File: src/rtl/sky130_ef_ip__xtal_osc_ctrl_if.sv
// Signal bundle between the crystal supervisor and its host/oscillator side.
// master: drives en and xtal_dout, observes status; slave: the controller.
interface sky130_ef_ip__xtal_osc_ctrl_if;
    logic       en;
    logic       xtal_dout;
    logic       osc_ena;
    logic       osc_boost;
    logic       ready;
    logic       fail;
    logic [2:0] state;
    logic [1:0] retry_cnt;
    logic       edge_tick;
    logic       div_tick;

    modport master (
        output en, xtal_dout,
        input  osc_ena, osc_boost, ready, fail,
        input  state, retry_cnt, edge_tick, div_tick
    );

    modport slave (
        input  en, xtal_dout,
        output osc_ena, osc_boost, ready, fail,
        output state, retry_cnt, edge_tick, div_tick
    );
endinterface

File: src/rtl/sky130_ef_ip__xtal_osc_ctrl.sv
// Start-up / supervisor controller for the 32 kHz crystal oscillator macro.
// Ports: clk, rst_n (sync, active-low), bus (slave): en, xtal_dout in;
// osc_ena, osc_boost, ready, fail, state, retry_cnt, edge_tick, div_tick out.
module sky130_ef_ip__xtal_osc_ctrl #(
    parameter int CNT_W       = 24,
    parameter int BOOST_CYC   = 100000,
    parameter int MIN_PER     = 250,
    parameter int MAX_PER     = 360,
    parameter int GOOD_EDGES  = 8,
    parameter int STARTUP_TMO = 10000000,
    parameter int RETRIES     = 2,
    parameter int DIV         = 32768
) (
    input  logic                          clk,
    input  logic                          rst_n,
    sky130_ef_ip__xtal_osc_ctrl_if.slave  bus
);

    localparam int PER_W  = $clog2(MAX_PER + 2);
    localparam int GOOD_W = $clog2(GOOD_EDGES + 1);
    localparam int DIV_W  = (DIV > 1) ? $clog2(DIV) : 1;
    localparam int R_SAT  = (RETRIES > 3) ? 3 : RETRIES;

    localparam logic [PER_W-1:0]  P_MIN  = PER_W'(MIN_PER);
    localparam logic [PER_W-1:0]  P_MAX  = PER_W'(MAX_PER);
    localparam logic [PER_W-1:0]  P_SAT  = PER_W'(MAX_PER + 1);
    localparam logic [CNT_W-1:0]  T_BST  = CNT_W'(BOOST_CYC - 1);
    localparam logic [CNT_W-1:0]  T_TMO  = CNT_W'(STARTUP_TMO - 1);
    localparam logic [GOOD_W-1:0] G_LAST = GOOD_W'(GOOD_EDGES - 1);
    localparam logic [1:0]        R_MAX  = 2'(R_SAT);
    localparam logic [DIV_W-1:0]  D_TOP  = DIV_W'(DIV - 1);

    typedef enum logic [2:0] {
        S_OFF    = 3'd0,
        S_BOOST  = 3'd1,
        S_SETTLE = 3'd2,
        S_RUN    = 3'd3,
        S_FAIL   = 3'd4
    } state_t;

    state_t            st, st_n;
    logic              sync1, sync2, sync3, rise;
    logic [PER_W-1:0]  per;
    logic [CNT_W-1:0]  tmr, tmr_n;
    logic [GOOD_W-1:0] good, good_n;
    logic              armed, armed_n;
    logic [1:0]        rcnt, rcnt_n;
    logic [DIV_W-1:0]  dcnt;
    logic              ena_q, boost_q, ready_q, fail_q;
    logic              legal, lost, afail, etick;

    // Synchroniser, edge detect and period measurement. per saturates one
    // past the legal window so a missing edge is a single compare.
    always_ff @(posedge clk) begin
        if (!rst_n) begin
            sync1 <= 1'b0;
            sync2 <= 1'b0;
            sync3 <= 1'b0;
            rise  <= 1'b0;
            per   <= '0;
        end else begin
            sync1 <= bus.xtal_dout;
            sync2 <= sync1;
            sync3 <= sync2;
            rise  <= sync2 & ~sync3;
            if (rise)
                per <= '0;
            else if (per != P_SAT)
                per <= per + 1'b1;
        end
    end

    assign legal = rise && (per >= P_MIN) && (per <= P_MAX);
    assign lost  = (per == P_SAT) || (rise && (per < P_MIN));
    assign etick = (st == S_RUN) && legal;

    always_comb begin
        st_n    = st;
        tmr_n   = tmr;
        good_n  = good;
        armed_n = armed;
        rcnt_n  = rcnt;
        afail   = 1'b0;
        unique case (st)
            S_OFF: begin
                tmr_n   = '0;
                good_n  = '0;
                armed_n = 1'b0;
                if (bus.en)
                    st_n = S_BOOST;
            end
            S_BOOST: begin
                good_n  = '0;
                armed_n = 1'b0;
                if (tmr == T_BST) begin
                    st_n  = S_SETTLE;
                    tmr_n = '0;
                end else begin
                    tmr_n = tmr + 1'b1;
                end
            end
            S_SETTLE: begin
                tmr_n = tmr + 1'b1;
                // The first edge only arms the period counter.
                if (rise) begin
                    if (!armed)
                        armed_n = 1'b1;
                    else if (legal)
                        good_n = good + 1'b1;
                    else
                        good_n = '0;
                end
                // Qualification beats a same-cycle timeout.
                if (rise && armed && legal && good == G_LAST)
                    st_n = S_RUN;
                else if (tmr == T_TMO)
                    afail = 1'b1;
            end
            S_RUN: begin
                if (lost)
                    afail = 1'b1;
            end
            S_FAIL: begin
            end
            default: st_n = S_OFF;
        endcase

        if (afail) begin
            tmr_n   = '0;
            good_n  = '0;
            armed_n = 1'b0;
            if (rcnt < R_MAX) begin
                rcnt_n = rcnt + 1'b1;
                st_n   = S_BOOST;
            end else begin
                st_n = S_FAIL;
            end
        end

        // Dropping the request overrides every other event.
        if (!bus.en) begin
            st_n   = S_OFF;
            rcnt_n = '0;
        end
    end

    always_ff @(posedge clk) begin
        if (!rst_n) begin
            st      <= S_OFF;
            tmr     <= '0;
            good    <= '0;
            armed   <= 1'b0;
            rcnt    <= '0;
            dcnt    <= '0;
            ena_q   <= 1'b0;
            boost_q <= 1'b0;
            ready_q <= 1'b0;
            fail_q  <= 1'b0;
        end else begin
            st      <= st_n;
            tmr     <= tmr_n;
            good    <= good_n;
            armed   <= armed_n;
            rcnt    <= rcnt_n;
            ena_q   <= st_n inside {S_BOOST, S_SETTLE, S_RUN};
            boost_q <= (st_n == S_BOOST);
            ready_q <= (st_n == S_RUN);
            fail_q  <= (st_n == S_FAIL);
            if (st != S_RUN || !bus.en)
                dcnt <= '0;
            else if (etick)
                dcnt <= (dcnt == D_TOP) ? '0 : dcnt + 1'b1;
        end
    end

    assign bus.osc_ena   = ena_q;
    assign bus.osc_boost = boost_q;
    assign bus.ready     = ready_q;
    assign bus.fail      = fail_q;
    assign bus.state     = st;
    assign bus.retry_cnt = rcnt;
    assign bus.edge_tick = etick;
    assign bus.div_tick  = etick && (dcnt == D_TOP);

endmodule
File: src/flat_wrapper.sv
// flat-port wrapper written by rule: the top's interface ports become plain ports
module sky130_ef_ip__xtal_osc_ctrl_flat 
#(
    parameter int CNT_W       = 24,
    parameter int BOOST_CYC   = 100000,
    parameter int MIN_PER     = 250,
    parameter int MAX_PER     = 360,
    parameter int GOOD_EDGES  = 8,
    parameter int STARTUP_TMO = 10000000,
    parameter int RETRIES     = 2,
    parameter int DIV         = 32768
)
  (clk, rst_n, bus_en, bus_xtal_dout, bus_osc_ena, bus_osc_boost, bus_ready, bus_fail, bus_state, bus_retry_cnt, bus_edge_tick, bus_div_tick);
  sky130_ef_ip__xtal_osc_ctrl_if bus_i ();
  input  logic clk;
  input  logic rst_n;
  input wire logic [$bits(bus_i.en)-1:0] bus_en;
  input wire logic [$bits(bus_i.xtal_dout)-1:0] bus_xtal_dout;
  output wire logic [$bits(bus_i.osc_ena)-1:0] bus_osc_ena;
  output wire logic [$bits(bus_i.osc_boost)-1:0] bus_osc_boost;
  output wire logic [$bits(bus_i.ready)-1:0] bus_ready;
  output wire logic [$bits(bus_i.fail)-1:0] bus_fail;
  output wire logic [$bits(bus_i.state)-1:0] bus_state;
  output wire logic [$bits(bus_i.retry_cnt)-1:0] bus_retry_cnt;
  output wire logic [$bits(bus_i.edge_tick)-1:0] bus_edge_tick;
  output wire logic [$bits(bus_i.div_tick)-1:0] bus_div_tick;
  assign bus_i.en = bus_en;
  assign bus_i.xtal_dout = bus_xtal_dout;
  assign bus_osc_ena = bus_i.osc_ena;
  assign bus_osc_boost = bus_i.osc_boost;
  assign bus_ready = bus_i.ready;
  assign bus_fail = bus_i.fail;
  assign bus_state = bus_i.state;
  assign bus_retry_cnt = bus_i.retry_cnt;
  assign bus_edge_tick = bus_i.edge_tick;
  assign bus_div_tick = bus_i.div_tick;
  sky130_ef_ip__xtal_osc_ctrl #(.CNT_W(CNT_W), .BOOST_CYC(BOOST_CYC), .MIN_PER(MIN_PER), .MAX_PER(MAX_PER), .GOOD_EDGES(GOOD_EDGES), .STARTUP_TMO(STARTUP_TMO), .RETRIES(RETRIES), .DIV(DIV)) u_core (.clk(clk), .rst_n(rst_n), .bus(bus_i));
endmodule
File: config.mk
export PLATFORM = ihp-sg13g2
export DESIGN_NAME = sky130_ef_ip__xtal_osc_ctrl_flat
export DESIGN_NICKNAME = d
export VERILOG_FILES = /design/src/rtl/sky130_ef_ip__xtal_osc_ctrl_if.sv /design/src/rtl/sky130_ef_ip__xtal_osc_ctrl.sv /design/src/flat_wrapper.sv
export SDC_FILE = /design/constraint.sdc
export NUM_CORES = 1
export LEC_CHECK = 0
export BUFFER_PORTS_ARGS = -buffer_cell sg13g2_buf_2
export CAP_MARGIN = 30
export CORE_ASPECT_RATIO = 1.75
export CORE_MARGIN = 35
export CORE_UTILIZATION = 45
export DETAILED_ROUTE_END_ITERATION = 16
export MAX_ROUTING_LAYER = Metal4
export SYNTH_ARGS = -nofsm -noshare
export SYNTH_HDL_FRONTEND = slang
export SYNTH_SLANG_ARGS = --single-unit
File: constraint.sdc
create_clock -name clk -period 1.85 [get_ports clk]
set_input_delay 0.185 -clock clk [delete_from_list [all_inputs] [get_ports clk]]
set_output_delay 0.185 -clock clk [all_outputs]
set_load 0.01 [all_outputs]
Word level (Yosys, flattened, before mapping) --
Cells that the tools add are included.
Storage, ports and cells: bits in registers 66, input port bits 4, output and inout port bits 11, word-level logic and storage cells 87
Cells by class: add/sub/neg operators 5, order comparisons 4, eq/ne operators 17, muxes and demuxes 19, bitwise logic cells 3, reductions and logical operators 24
Operator list (number):
- case mux 24 bit (3 select lines) | 1
- adder 24 x 1 -> 24 bit (second input constant) | 1
- == test 24 x 17 -> 1 bit (second input constant) | 1
- == test 24 bit (second input constant) | 1
- 2-to-1 mux 24 bit | 1
- adder 15 x 1 -> 15 bit (second input constant) | 1
- == test 15 bit (second input constant) | 1
- 2-to-1 mux 15 bit | 1
- 2-to-1 mux 3 bit | 5
- == test 3 x 2 -> 1 bit (second input constant) | 4
- 2-to-1 mux 4 bit | 3
- case mux 3 bit (4 select lines) | 1
- OR reduction 2 bit | 5
- adder 9 x 1 -> 9 bit (second input constant) | 1
- == test 9 bit (second input constant) | 1
- >= comparator 9 x 8 -> 1 bit (second input constant) | 1
- less-or-equal comparator 9 bit (second input constant) | 1
- less-than comparator 9 x 8 -> 1 bit (second input constant) | 1
- inequality test 9 bit (second input constant) | 1
- logical AND 1 bit | 8
- case mux 4 bit (2 select lines) | 1
- == test 3 x 1 -> 1 bit (second input constant) | 2
- == test 3 bit (second input constant) | 2
- AND reduction 2 bit | 3
- other kinds (16) | 24

Logic depth before layout (Yosys ltp) --
Gate-level depths: netlist (run 1).
word-level depth 11, gate-level depth with buffers 10, depth with buffers taken out 6

Least setup slack after synthesis (run 1) --
OpenSTA, ideal clock, no wires.
kind register -> register, start register u_core.st[1] (netlist: u_core.bus.state[1]), end register u_core.tmr[11], setup time 0.118 ns, arrival time 1.264 ns, required time 1.732 ns, setup slack 0.468 ns, stages on the path, launching flop included 11, path buffers 4, period minus slack after synthesis 1.382 ns, cell sequence dfrbpq_1 buf_8 nor2b_1 and4_2 nand4_1 a21o_1 buf_4 nand4_1 buf_4 buf_8 nor2_1
Between the ends: cells in the longest elaborated chain, start to end 3
Ends and longest elaborated chain:
- start, declared | line sky130_ef_ip__xtal_osc_ctrl.sv:41 | state_t st, st_n;
- start signal, assigned | line sky130_ef_ip__xtal_osc_ctrl.sv:160 | st <= st_n;
- == test 3 x 2 -> 1 bit | line sky130_ef_ip__xtal_osc_ctrl.sv:84 | unique case (st)
- case mux 1 bit (2 select lines) | line sky130_ef_ip__xtal_osc_ctrl.sv:84
- OR reduction 2 bit (no line)
- end signal, assigned | line sky130_ef_ip__xtal_osc_ctrl.sv:161 | tmr <= tmr_n;
- end, declared | line sky130_ef_ip__xtal_osc_ctrl.sv:44 | logic [CNT_W-1:0] tmr, tmr_n;
Several ways; a longest one is shown, not always the timed one. A chain may end at the register's enable or synchronous reset.

Worst setup path in the final report (run 1) --
start register u_core.dcnt[2], end output port bus_div_tick
Between the ends: cells in the longest elaborated chain, start to end 2
Ends and longest elaborated chain:
- start, declared | line sky130_ef_ip__xtal_osc_ctrl.sv:48 | logic [DIV_W-1:0] dcnt;
- start signal, assigned | line sky130_ef_ip__xtal_osc_ctrl.sv:172 | dcnt <= (dcnt == D_TOP) ? '0 : dcnt + 1'b1;
- == test 15 bit | line sky130_ef_ip__xtal_osc_ctrl.sv:183 | assign bus.div_tick = etick && (dcnt == D_TOP);
- logical AND 1 bit | line sky130_ef_ip__xtal_osc_ctrl.sv:183
- end, declared | line flat_wrapper.sv:26 | output wire logic [$bits(bus_i.div_tick)-1:0] bus_div_tick;
Every way passes these cells.

==> results of run 1 <==
[synth_stat cells]
master / n
a21o_1: 10
a21oi_1: 27
a22oi_1: 1
and2_1: 15
and2_2: 1
and3_1: 6
and4_1: 7
and4_2: 1
buf_1: 5
buf_2: 1
buf_4: 4
buf_8: 4
dfrbpq_1: 65
inv_1: 17
inv_2: 1
mux2_1: 2
nand2_1: 23
nand2b_1: 7
nand3_1: 24
nand3b_1: 4
nand4_1: 16
nor2_1: 46
nor2b_1: 6
nor3_1: 16
nor4_1: 8
nor4_2: 2
o21ai_1: 7
or2_1: 8
or2_2: 1
or3_2: 1
or4_1: 2
tiehi: 1
xnor2_1: 20
xor2_1: 20
[power by group through the flow]
| stage | clock network (mW) | logic, mW | registers (mW) |
|---|---|---|---|
| after global routing | 1.93 | 0.0632 | 1.92 |
| after detailed placement | 0 | 0.0513 | 1.94 |
| after floorplan | 0 | 0.0398 | 1.94 |
| after global placement | 0 | 0.0509 | 1.94 |
| after CTS | 1.87 | 0.0515 | 1.92 |
| final | 1.83 | 0.0542 | 1.92 |
[layer usage]
| metal | part of all wire (%) | track usage, % | up-vias |
|---|---|---|---|
| Metal1 | - | - | 1514 |
| Metal2 | 63 | 12.82 | 1193 |
| Metal3 | 33 | 4.866 | 51 |
| Metal5 | 0 | - | - |
| Metal4 | 4.3 | 0 | 0 |
[stage by stage]
stage	hold slack (ns)	util, %
floorplan	0.2144	-
global placement	0.2228	50.72
detailed placement	0.2234	50.72
CTS	0.02114	56.93
global route	0.01856	57.14
finish	0.04284	57.14
[registers in the layout (all words and copies together), names as in the netlist, 2 cells and up]
name,cells
u_core.good,4
u_core.per,9
u_core.bus.retry_cnt,2
u_core.tmr,24
u_core.dcnt,15
u_core.bus.state,3
[layout by cell type (no fill, tap or decap), types with 2 or more instances in the layout]
cell type  Yosys  final
or2_1          8      8
buf_4          4      2
and2_1        15     15
dfrbpq_1      65     65
buf_16         0     16
buf_2          1     15
nand3b_1       4      4
nand2b_1       7      7
and4_1         7      7
a21o_1        10     10
a21oi_1       27     27
nor4_2         2      3
nand3_1       24     24
xnor2_1       20     20
nor3_1        16     16
and3_1         6      6
buf_1          5     17
nand4_1       16     16
tiehi          1     65
nor2_1        46     46
or4_1          2      2
o21ai_1        7      7
nand2_1       23     23
nor2b_1        6      6
xor2_1        20     20
nor4_1         8      7
inv_1         17     32
mux2_1         2      2
[cell families after synthesis]
group | after synthesis | synth area share, %
compound gates | 45 | 7.020
mux | 2 | 0.5708
xor+xnor | 40 | 9.132
simple gates | 194 | 28.40
other cells | 1 | 0.1142
flops | 65 | 50.09
buf+inv | 32 | 4.680
[path summary, 6_finish.rpt]
kind,startpoint,end,slack (ns),depth (start not counted)
max reg2reg,u_core.per[5],u_core.good[2],0.31,7
min,bus_xtal_dout,u_core.sync1,0.04,2
min reg2reg,u_core.sync3,u_core.rise,0.23,1
max,u_core.dcnt[2],bus_div_tick,0.19,6
[critical path: stages (launching register included)]
cell and delay [ns]:
dfrbpq_1 0.21, nand3_1 0.15, nor3_1 0.24, nand2_1 0.14, nor4_2 0.20, and3_1 0.16
buf_2 0.08
[area by class of cell]
type,count,area (um^2)
clock buffer,17,749.3
clock inverter,15,81.65
fill,768,5817
inverter,18,99.79
multi-input combinational,281,2879
sequential,65,3184
tie,65,471.7
timing repair buffer,34,288.5
[timing repair]
action | in CTS | in global routing
setup buffers | 0 | 3
pin swaps | 0 | 2
endpoints found under the setup margin | 1 | 14
gates resized for setup | 1 | 0
==> flow_summary.yaml, run 1 <==
route:
  dr.pass1.iters: 4
  routed_via_density: 5.572
  vias: 2758
  ant_nets: 0
  metal3_length_um: 3439
  wl_per_cell_um: 21.17
  wl_um: 10480
  wl_metal4_um: 451
  first_iter_violations: 139
  wl_metal2_um: 6587
  drc: 0
logic_synthesis:
  ys_top_cells_by_area: "dfrbpq_1 50%, nor2_1 5.3%, xnor2_1 4.6%, xor2_1 4.6%, a21oi_1 3.9%"
  synth_largest_area_cell: "dfrbpq_1"
  synthCells: 379
  synth_top_area_share_pct: 50.09
  syn_avg_cell_area_um2: 16.77
  yosys.cell_types.count: 34
  syn_area_um2: 6358
  yosysWarnings: 1
  ys_seq_area_share_pct: 50.09
  ys_seq_elements: 65
finish:
  stdcell_count: 495
  layout-drive-gt1-share_pct: 8.485
  design_area_um2: 7755
  fin_nets: 486
  area_delta_synth_final_pct: 21.97
  antenna_cells: 0
sta:
  slew_violations: 0
  worstMarginPinSlew_ns: 0.3870
  grt_setup_unrepaired: "no"
  setup_viol: 0
  finalCriticalPeriod_ns: 1.663
  fmax_mhz: 601.2
  skew_ns: 0.004803
  slew_headroom_pct: 84.57
  period_share_pct: 89.92
  drv_fanout: 1
  hold_viol: 0
  setup_ws_ns: 0.1865
  setup_tns_ns: 0
place:
  place_congestion: 0.5823
  pre_cts_slack_ns: 0.1228
  io_buffers: 14
  hpwl_um: 8240
  dp_cells: 460
  placed_area_um2: 6884
clock_network:
  numClockSinks: 65
  cts_buffer_depth: 2
  cts.clk_slew.worst_paths_ns: 0.03
  clk_latency_ns: 0.29
  hold_buffers: 0
  cts.root.buffer_cell: "buf_8"
  numCtsBuffers: 17
  htreeDepth: 4
  cts_tree: "done"
critical_path:
  endpoint_kind: "primary output"
  crit_fanout: 4
  crit_required_ns: 1.66
  cp.arrival_ns: 1.48
  startpoint_type: "flip-flop"
  worstSetupPathType: "reg2out"
power:
  internal_power_mw: 3.248
  finalPower_mw: 3.811
  power.switching_mw: 0.5624
  power.clock.fraction_pct: 48.1
  seqPwrFrac_pct: 50.4
  power_frac_comb_pct: 1.4
  irDropWorstVdd_v: 0.002712
  powerDensity_nw_per_um2: 491.5
  power.leakage_nw: 396.0
  swShare_pct: 14.76
run:
  cap_violations: 0
global_routing:
  grtUsageTotal_pct: 5.804
  grt_pass1_vias: 2695
  grt_max_degree: 17
  overflow: 0
  antenna_found_initial: 0
  grt_pass1_wl_um: 16960
floorplanning:
  die_w_um: 159.9
  fp.dieArea_um2: 36320
  die_y_um: 227.2
  fp.coreArea_um2: 13570
  boundaryPins: 15
  nWellTaps: 0
  start_util_pct: 46.84
  rows: 40
outcome:
  violations: "max-fanout violations"
  status: "finished with violations"
worst_hold_path:
  hp-class: "in2reg"
Note: power is estimated with default switching activity, not from simulation.
==> run 2, diff against run 1 <==
Settings changed: RECOVER_POWER set to 100.
==> run 2 against run 1 <==
Net effect: the flow still finishes with violations (max-fanout violations); via count grew 0.33%; power is essentially flat; global-route usage is the same; utilization shrank 0.29 points; critical path type unchanged.
==> flow_summary.yaml, run 2 (synthesis gave the netlist of run 1 again) <==
outcome:
  status: "finished with violations"
  violations: "max-fanout violations"
finish:
  area_delta_synth_final_pct: 21.35
  final_cell_mix: "65 x dfrbpq_1, 65 x tiehi, 46 x nor2_1"
  fin_nets: 486
  layout-drive-gt1-share_pct: 5.657
  largest_reg_flops: 24
  largest_register: "u_core.tmr"
  antenna_cells: 0
  reg.largest.list: "u_core.tmr x24, u_core.dcnt x15, u_core.per x9"
  fillers: 771
critical_path:
  crit_required_ns: 1.66
  crit_fanout: 6
  cp.arrival_ns: 1.49
  endpoint_kind: "primary output"
  startpoint_type: "flip-flop"
  worstSetupPathType: "reg2out"
  rrSetupSlack_ns: 0.18
worst_hold_path:
  hp-class: "in2reg"
power:
  power.leakage_nw: 396.7
  irDropWorstVdd_v: 0.002717
  powerDensity_nw_per_um2: 494.2
route:
  drc: 0
  dr.pass1.iters: 4
  wl_um: 10510
  vias: 2767
  routed_via_density: 5.590
  wl_per_cell_um: 21.22
  ant_nets: 0
  first_iter_violations: 143
sta:
  setup_ws_ns: 0.1765
  finalCriticalPeriod_ns: 1.673
  setup_tns_ns: 0
  worstMarginPinSlew_ns: 0.3846
  drv_fanout: 1
  slew_headroom_pct: 84.66
  fmax_mhz: 597.6
  skew_ns: 0.005808
  period_share_pct: 90.46
  hold_viol: 0
  setup_viol: 0
  grt_setup_unrepaired: "no"
  slew_violations: 0
clock_network:
  cts.root.buffer_cell: "buf_8"
  cts_buffer_depth: 2
  htreeDepth: 4
  cts_tree: "done"
  clk_latency_ns: 0.30
  hold_buffers: 0
  numCtsBuffers: 17
  numClockSinks: 65
  cts.clk_slew.worst_paths_ns: 0.03
floorplanning:
  die_w_um: 159.9
  fp.dieArea_um2: 36320
  rows: 40
  nWellTaps: 0
  fp.coreArea_um2: 13570
  start_util_pct: 46.84
  die_y_um: 227.2
  boundaryPins: 15
global_routing:
  grt_max_degree: 17
  grtUsageTotal_pct: 5.804
  grt_pass1_vias: 2695
  antenna_found_initial: 0
  grt_pass1_wl_um: 16960
  overflow: 0
place:
  pre_cts_slack_ns: 0.1228
  place_congestion: 0.5823
  io_buffers: 14
  hpwl_um: 8240
run:
  cap_violations: 0
==> run 2: repair_timing <==
item	in CTS	in global routing
setup endpoints to repair	1	14
endpoints found under the hold margin	0	0
gates resized for setup	1	0
pin swaps	0	2
setup buffers	0	3
==> run 2: power by group <==
group          internal, mW  switching [mW]
logic                0.0150          0.0378
registers              1.92         0.00657
clock network          1.32           0.521
==> run 2: through the flow <==
| step | hold WS [ns] | cells | cell area, um^2 | utilization (%) | total power, mW |
|---|---|---|---|---|---|
| 3_3_place_gp | 0.2228 | 460 | 6884 | 50.72 | 1.989 |
| 5_1_grt | 0.01856 | 495 | 7715 | 56.84 | 3.914 |
| 6_report | 0.04142 | 495 | 7715 | 56.84 | 3.813 |
| 2_1_floorplan | 0.2144 | 443 | 6822 | - | 1.977 |
| 3_5_place_dp | 0.2234 | 460 | 6884 | 50.72 | 1.990 |
| 4_1_cts | 0.02114 | 492 | 7726 | 56.93 | 3.842 |
==> run 2: final timing paths <==
| check | start | end | depth (start not counted) |
|---|---|---|---|
| setup / recovery | u_core.per[6] | bus_div_tick | 6 |
| hold / removal | bus_xtal_dout | u_core.sync1 | 2 |
| setup reg to reg | u_core.tmr[8] | u_core.tmr[6] | 8 |
| hold reg to reg | u_core.sync3 | u_core.rise | 1 |
==> run 2: final cells by class <==
cell class | instances | area, um^2 | share of cell area (%)
clock inverters | 15 | 81.65 | 1.058
tie cells | 65 | 471.7 | 6.115
flip-flops and latches | 65 | 3184 | 41.27
inverters | 18 | 99.79 | 1.294
repair buffers | 34 | 261.3 | 3.387
clock buffers | 17 | 749.3 | 9.713
multi-input cells | 281 | 2867 | 37.16
==> run 2: layer usage <==
| metal | track usage, % | up-vias | wire length, um |
|---|---|---|---|
| Metal1 | - | 1513 | - |
| Metal3 | 4.866 | 45 | 3419 |
| Metal5 | - | - | 0 |
| Metal2 | 12.82 | 1209 | 6735 |
| Metal4 | 0 | 0 | 350 |
==> run 2: worst max-delay path, stage by stage, from the launching register on <==
cell and delay (ns):
dfrbpq_1 0.21, and2_1 0.15, nand4_1 0.15, a21o_1 0.22
nor4_2 0.22, and3_1 0.16, buf_2 0.08
==> run 3, diff against run 2 <==
Settings changed: CELL_PAD_IN_SITES_DETAIL_PLACEMENT set to 2, CELL_PAD_IN_SITES_GLOBAL_PLACEMENT set to 2, CORE_UTILIZATION 45 to 42, PLACE_DENSITY_LB_ADDON set to 0.1.
==> run 3 against run 2 <==
Net effect: the run still ends with max-fanout violations unresolved; first-iteration DRC count shrank 39%; non-clock buffer count unchanged; utilization shrank 4.2 points; cell count unchanged; routed wire length rose by 23%; global-route usage grew 0.92 points; critical path type unchanged; critical endpoint unchanged; clock skew increased by 0.0048 ns.
==> flow_summary.yaml, run 3 (synthesis gave the netlist of run 1 again) <==
outcome:
  status: "finished with violations"
  violations: "max-fanout violations"
finish:
  fin_nets: 486
  layout-drive-gt1-share_pct: 6.869
  reg.largest.list: "u_core.tmr x24, u_core.dcnt x15, u_core.per x9"
  largest_reg_flops: 24
  design_area_um2: 7746
  fillers: 925
  multi_input_comb_area_um2: 2903
  area_delta_synth_final_pct: 21.83
  register_area_um2: 3184
  antenna_cells: 0
  largest_register: "u_core.tmr"
  final_cell_mix: "65 x dfrbpq_1, 65 x tiehi, 46 x nor2_1"
clock_network:
  cts.clk_slew.worst_paths_ns: 0.03
  cts_buffer_depth: 2
  cts_tree: "done"
  htreeDepth: 4
  cts.root.buffer_cell: "buf_8"
  clk_latency_ns: 0.30
  numClockSinks: 65
  numCtsBuffers: 17
  cts_setup_buffers: 0
floorplanning:
  fp.dieArea_um2: 37940
  rows: 42
  fp.coreArea_um2: 14710
  start_util_pct: 43.23
  boundaryPins: 15
  nWellTaps: 0
  die_y_um: 232.8
  die_w_um: 163.0
worst_hold_path:
  hold_end: "u_core.sync1"
  holdPathStages: 2
  hold_start: "bus_xtal_dout"
  hp-class: "in2reg"
critical_path:
  crit-reg2reg-launch: "u_core.tmr[23]"
  endpoint_kind: "primary output"
  cp_top_family: "simple AND/OR/NAND/NOR gates"
  crit_fanout: 5
  startpoint_type: "flip-flop"
  crit_required_ns: 1.66
  critPathBufInv: 2
  slowest_delay_ns: 0.21
  crit_chain: "and2_2, nand4_1, buf_2, a21o_2, nor4_2, and3_1, buf_2"
  cp.arrival_ns: 1.49
  rr_worst_depth: 6
  cpMaxStageDelayCell: "dfrbpq_1"
  r2r-end: "u_core.bus.ready"
  worstSetupPathType: "reg2out"
  rrSetupSlack_ns: 0.22
  worst_path_most_repeated_cell: "buf_2"
power:
  internal_power_mw: 3.246
  power.clock.fraction_pct: 48.4
  power.leakage_nw: 460.7
  power_frac_comb_pct: 1.4
  swShare_pct: 15.13
  powerDensity_nw_per_um2: 493.9
  seqPwrFrac_pct: 50.3
  power.switching_mw: 0.5789
  irDropWorstVdd_v: 0.004290
global_routing:
  overflow: 0
  grt_max_degree: 17
  grt_pass1_wl_um: 20670
  grt_pass1_vias: 3029
  antenna_found_initial: 0
  grtUsageTotal_pct: 6.728
route:
  vias: 2848
  drc: 0
  ant_nets: 0
  wl_um: 12870
  dr.pass1.iters: 4
  first_iter_violations: 87
  wl_per_cell_um: 26.00
  routed_via_density: 5.754
run:
  cap_violations: 0
sta:
  finalCriticalPeriod_ns: 1.678
  setup_viol: 0
  fmax_mhz: 596.1
  slew_headroom_pct: 86.37
  worstMarginPinSlew_ns: 0.3418
  hold_viol: 0
  drv_fanout: 1
  setup_ws_ns: 0.1724
  period_share_pct: 90.68
  grt_setup_unrepaired: "no"
  setup_tns_ns: 0
  slew_violations: 0
  skew_ns: 0.01065
place:
  place_congestion: 0.5770
  placed_area_um2: 6898
  pre_cts_slack_ns: 0.2272
  io_buffers: 14
  hpwl_um: 9952
-- run 3: worst max path at each step --
stage,slack (ns),depth (start not counted),to,from
4_1_cts,0.02,7,bus_div_tick,u_core.per[5]
3_3_place_gp,0.28,6,u_core.bus.ready,u_core.tmr[23]
5_1_grt,0.02,7,bus_div_tick,u_core.per[5]
3_5_place_dp,0.23,8,u_core.tmr[18],u_core.per[5]
6_report,0.17,7,bus_div_tick,u_core.per[5]
2_1_floorplan,0.47,10,u_core.tmr[11],u_core.bus.state[1]
-- run 3: worst reg2reg max path, delay by kind of cell (launching register included) --
family | cells | stage delay (ns)
simple gates | 5 | 1.12
flops | 1 | 0.21
compound gates | 1 | 0.17
-- run 3: what timing repair did --
action / in CTS / in global routing
endpoints found under the setup margin: 1 / 2
hold buffers: 0 / 0
gates resized for setup: 1 / 6
-- run 3: through the flow --
step	utilization, %	hold slack [ns]	total power [mW]	std cells
floorplan	-	0.2144	1.977	443
global placement	46.90	0.2203	1.990	463
detailed placement	46.90	0.2282	1.991	463
CTS	52.60	0.03411	3.860	495
global route	52.66	0.01095	3.927	495
finish	52.66	0.03949	3.826	495
-- run 3: area by class of cell --
class	instances	area share (%)
Clock buffer	17	9.674
Clock inverter	15	1.054
Inverter	18	1.288
Multi-Input combinational cell	281	37.48
Sequential cell	65	41.11
Tie cell	65	6.090
Timing Repair Buffer	34	3.303
-- run 3: power by group through the flow --
| stage | clock, mW | combinational [mW] | sequential [mW] |
|---|---|---|---|
| 3_5_place_dp | 0 | 0.0516 | 1.94 |
| 5_1_grt | 1.94 | 0.0622 | 1.92 |
| 3_3_place_gp | 0 | 0.0507 | 1.94 |
| 4_1_cts | 1.89 | 0.0521 | 1.92 |
| 6_report | 1.85 | 0.0526 | 1.92 |
| 2_1_floorplan | 0 | 0.0398 | 1.94 |
-- run 3: layer usage --
layer	routed length [um]	track usage, %	vias to the layer above
Metal4	370	0.04657	0
Metal2	8518	14.75	1290
Metal1	-	-	1513
Metal5	0	-	-
Metal3	3980	5.657	45
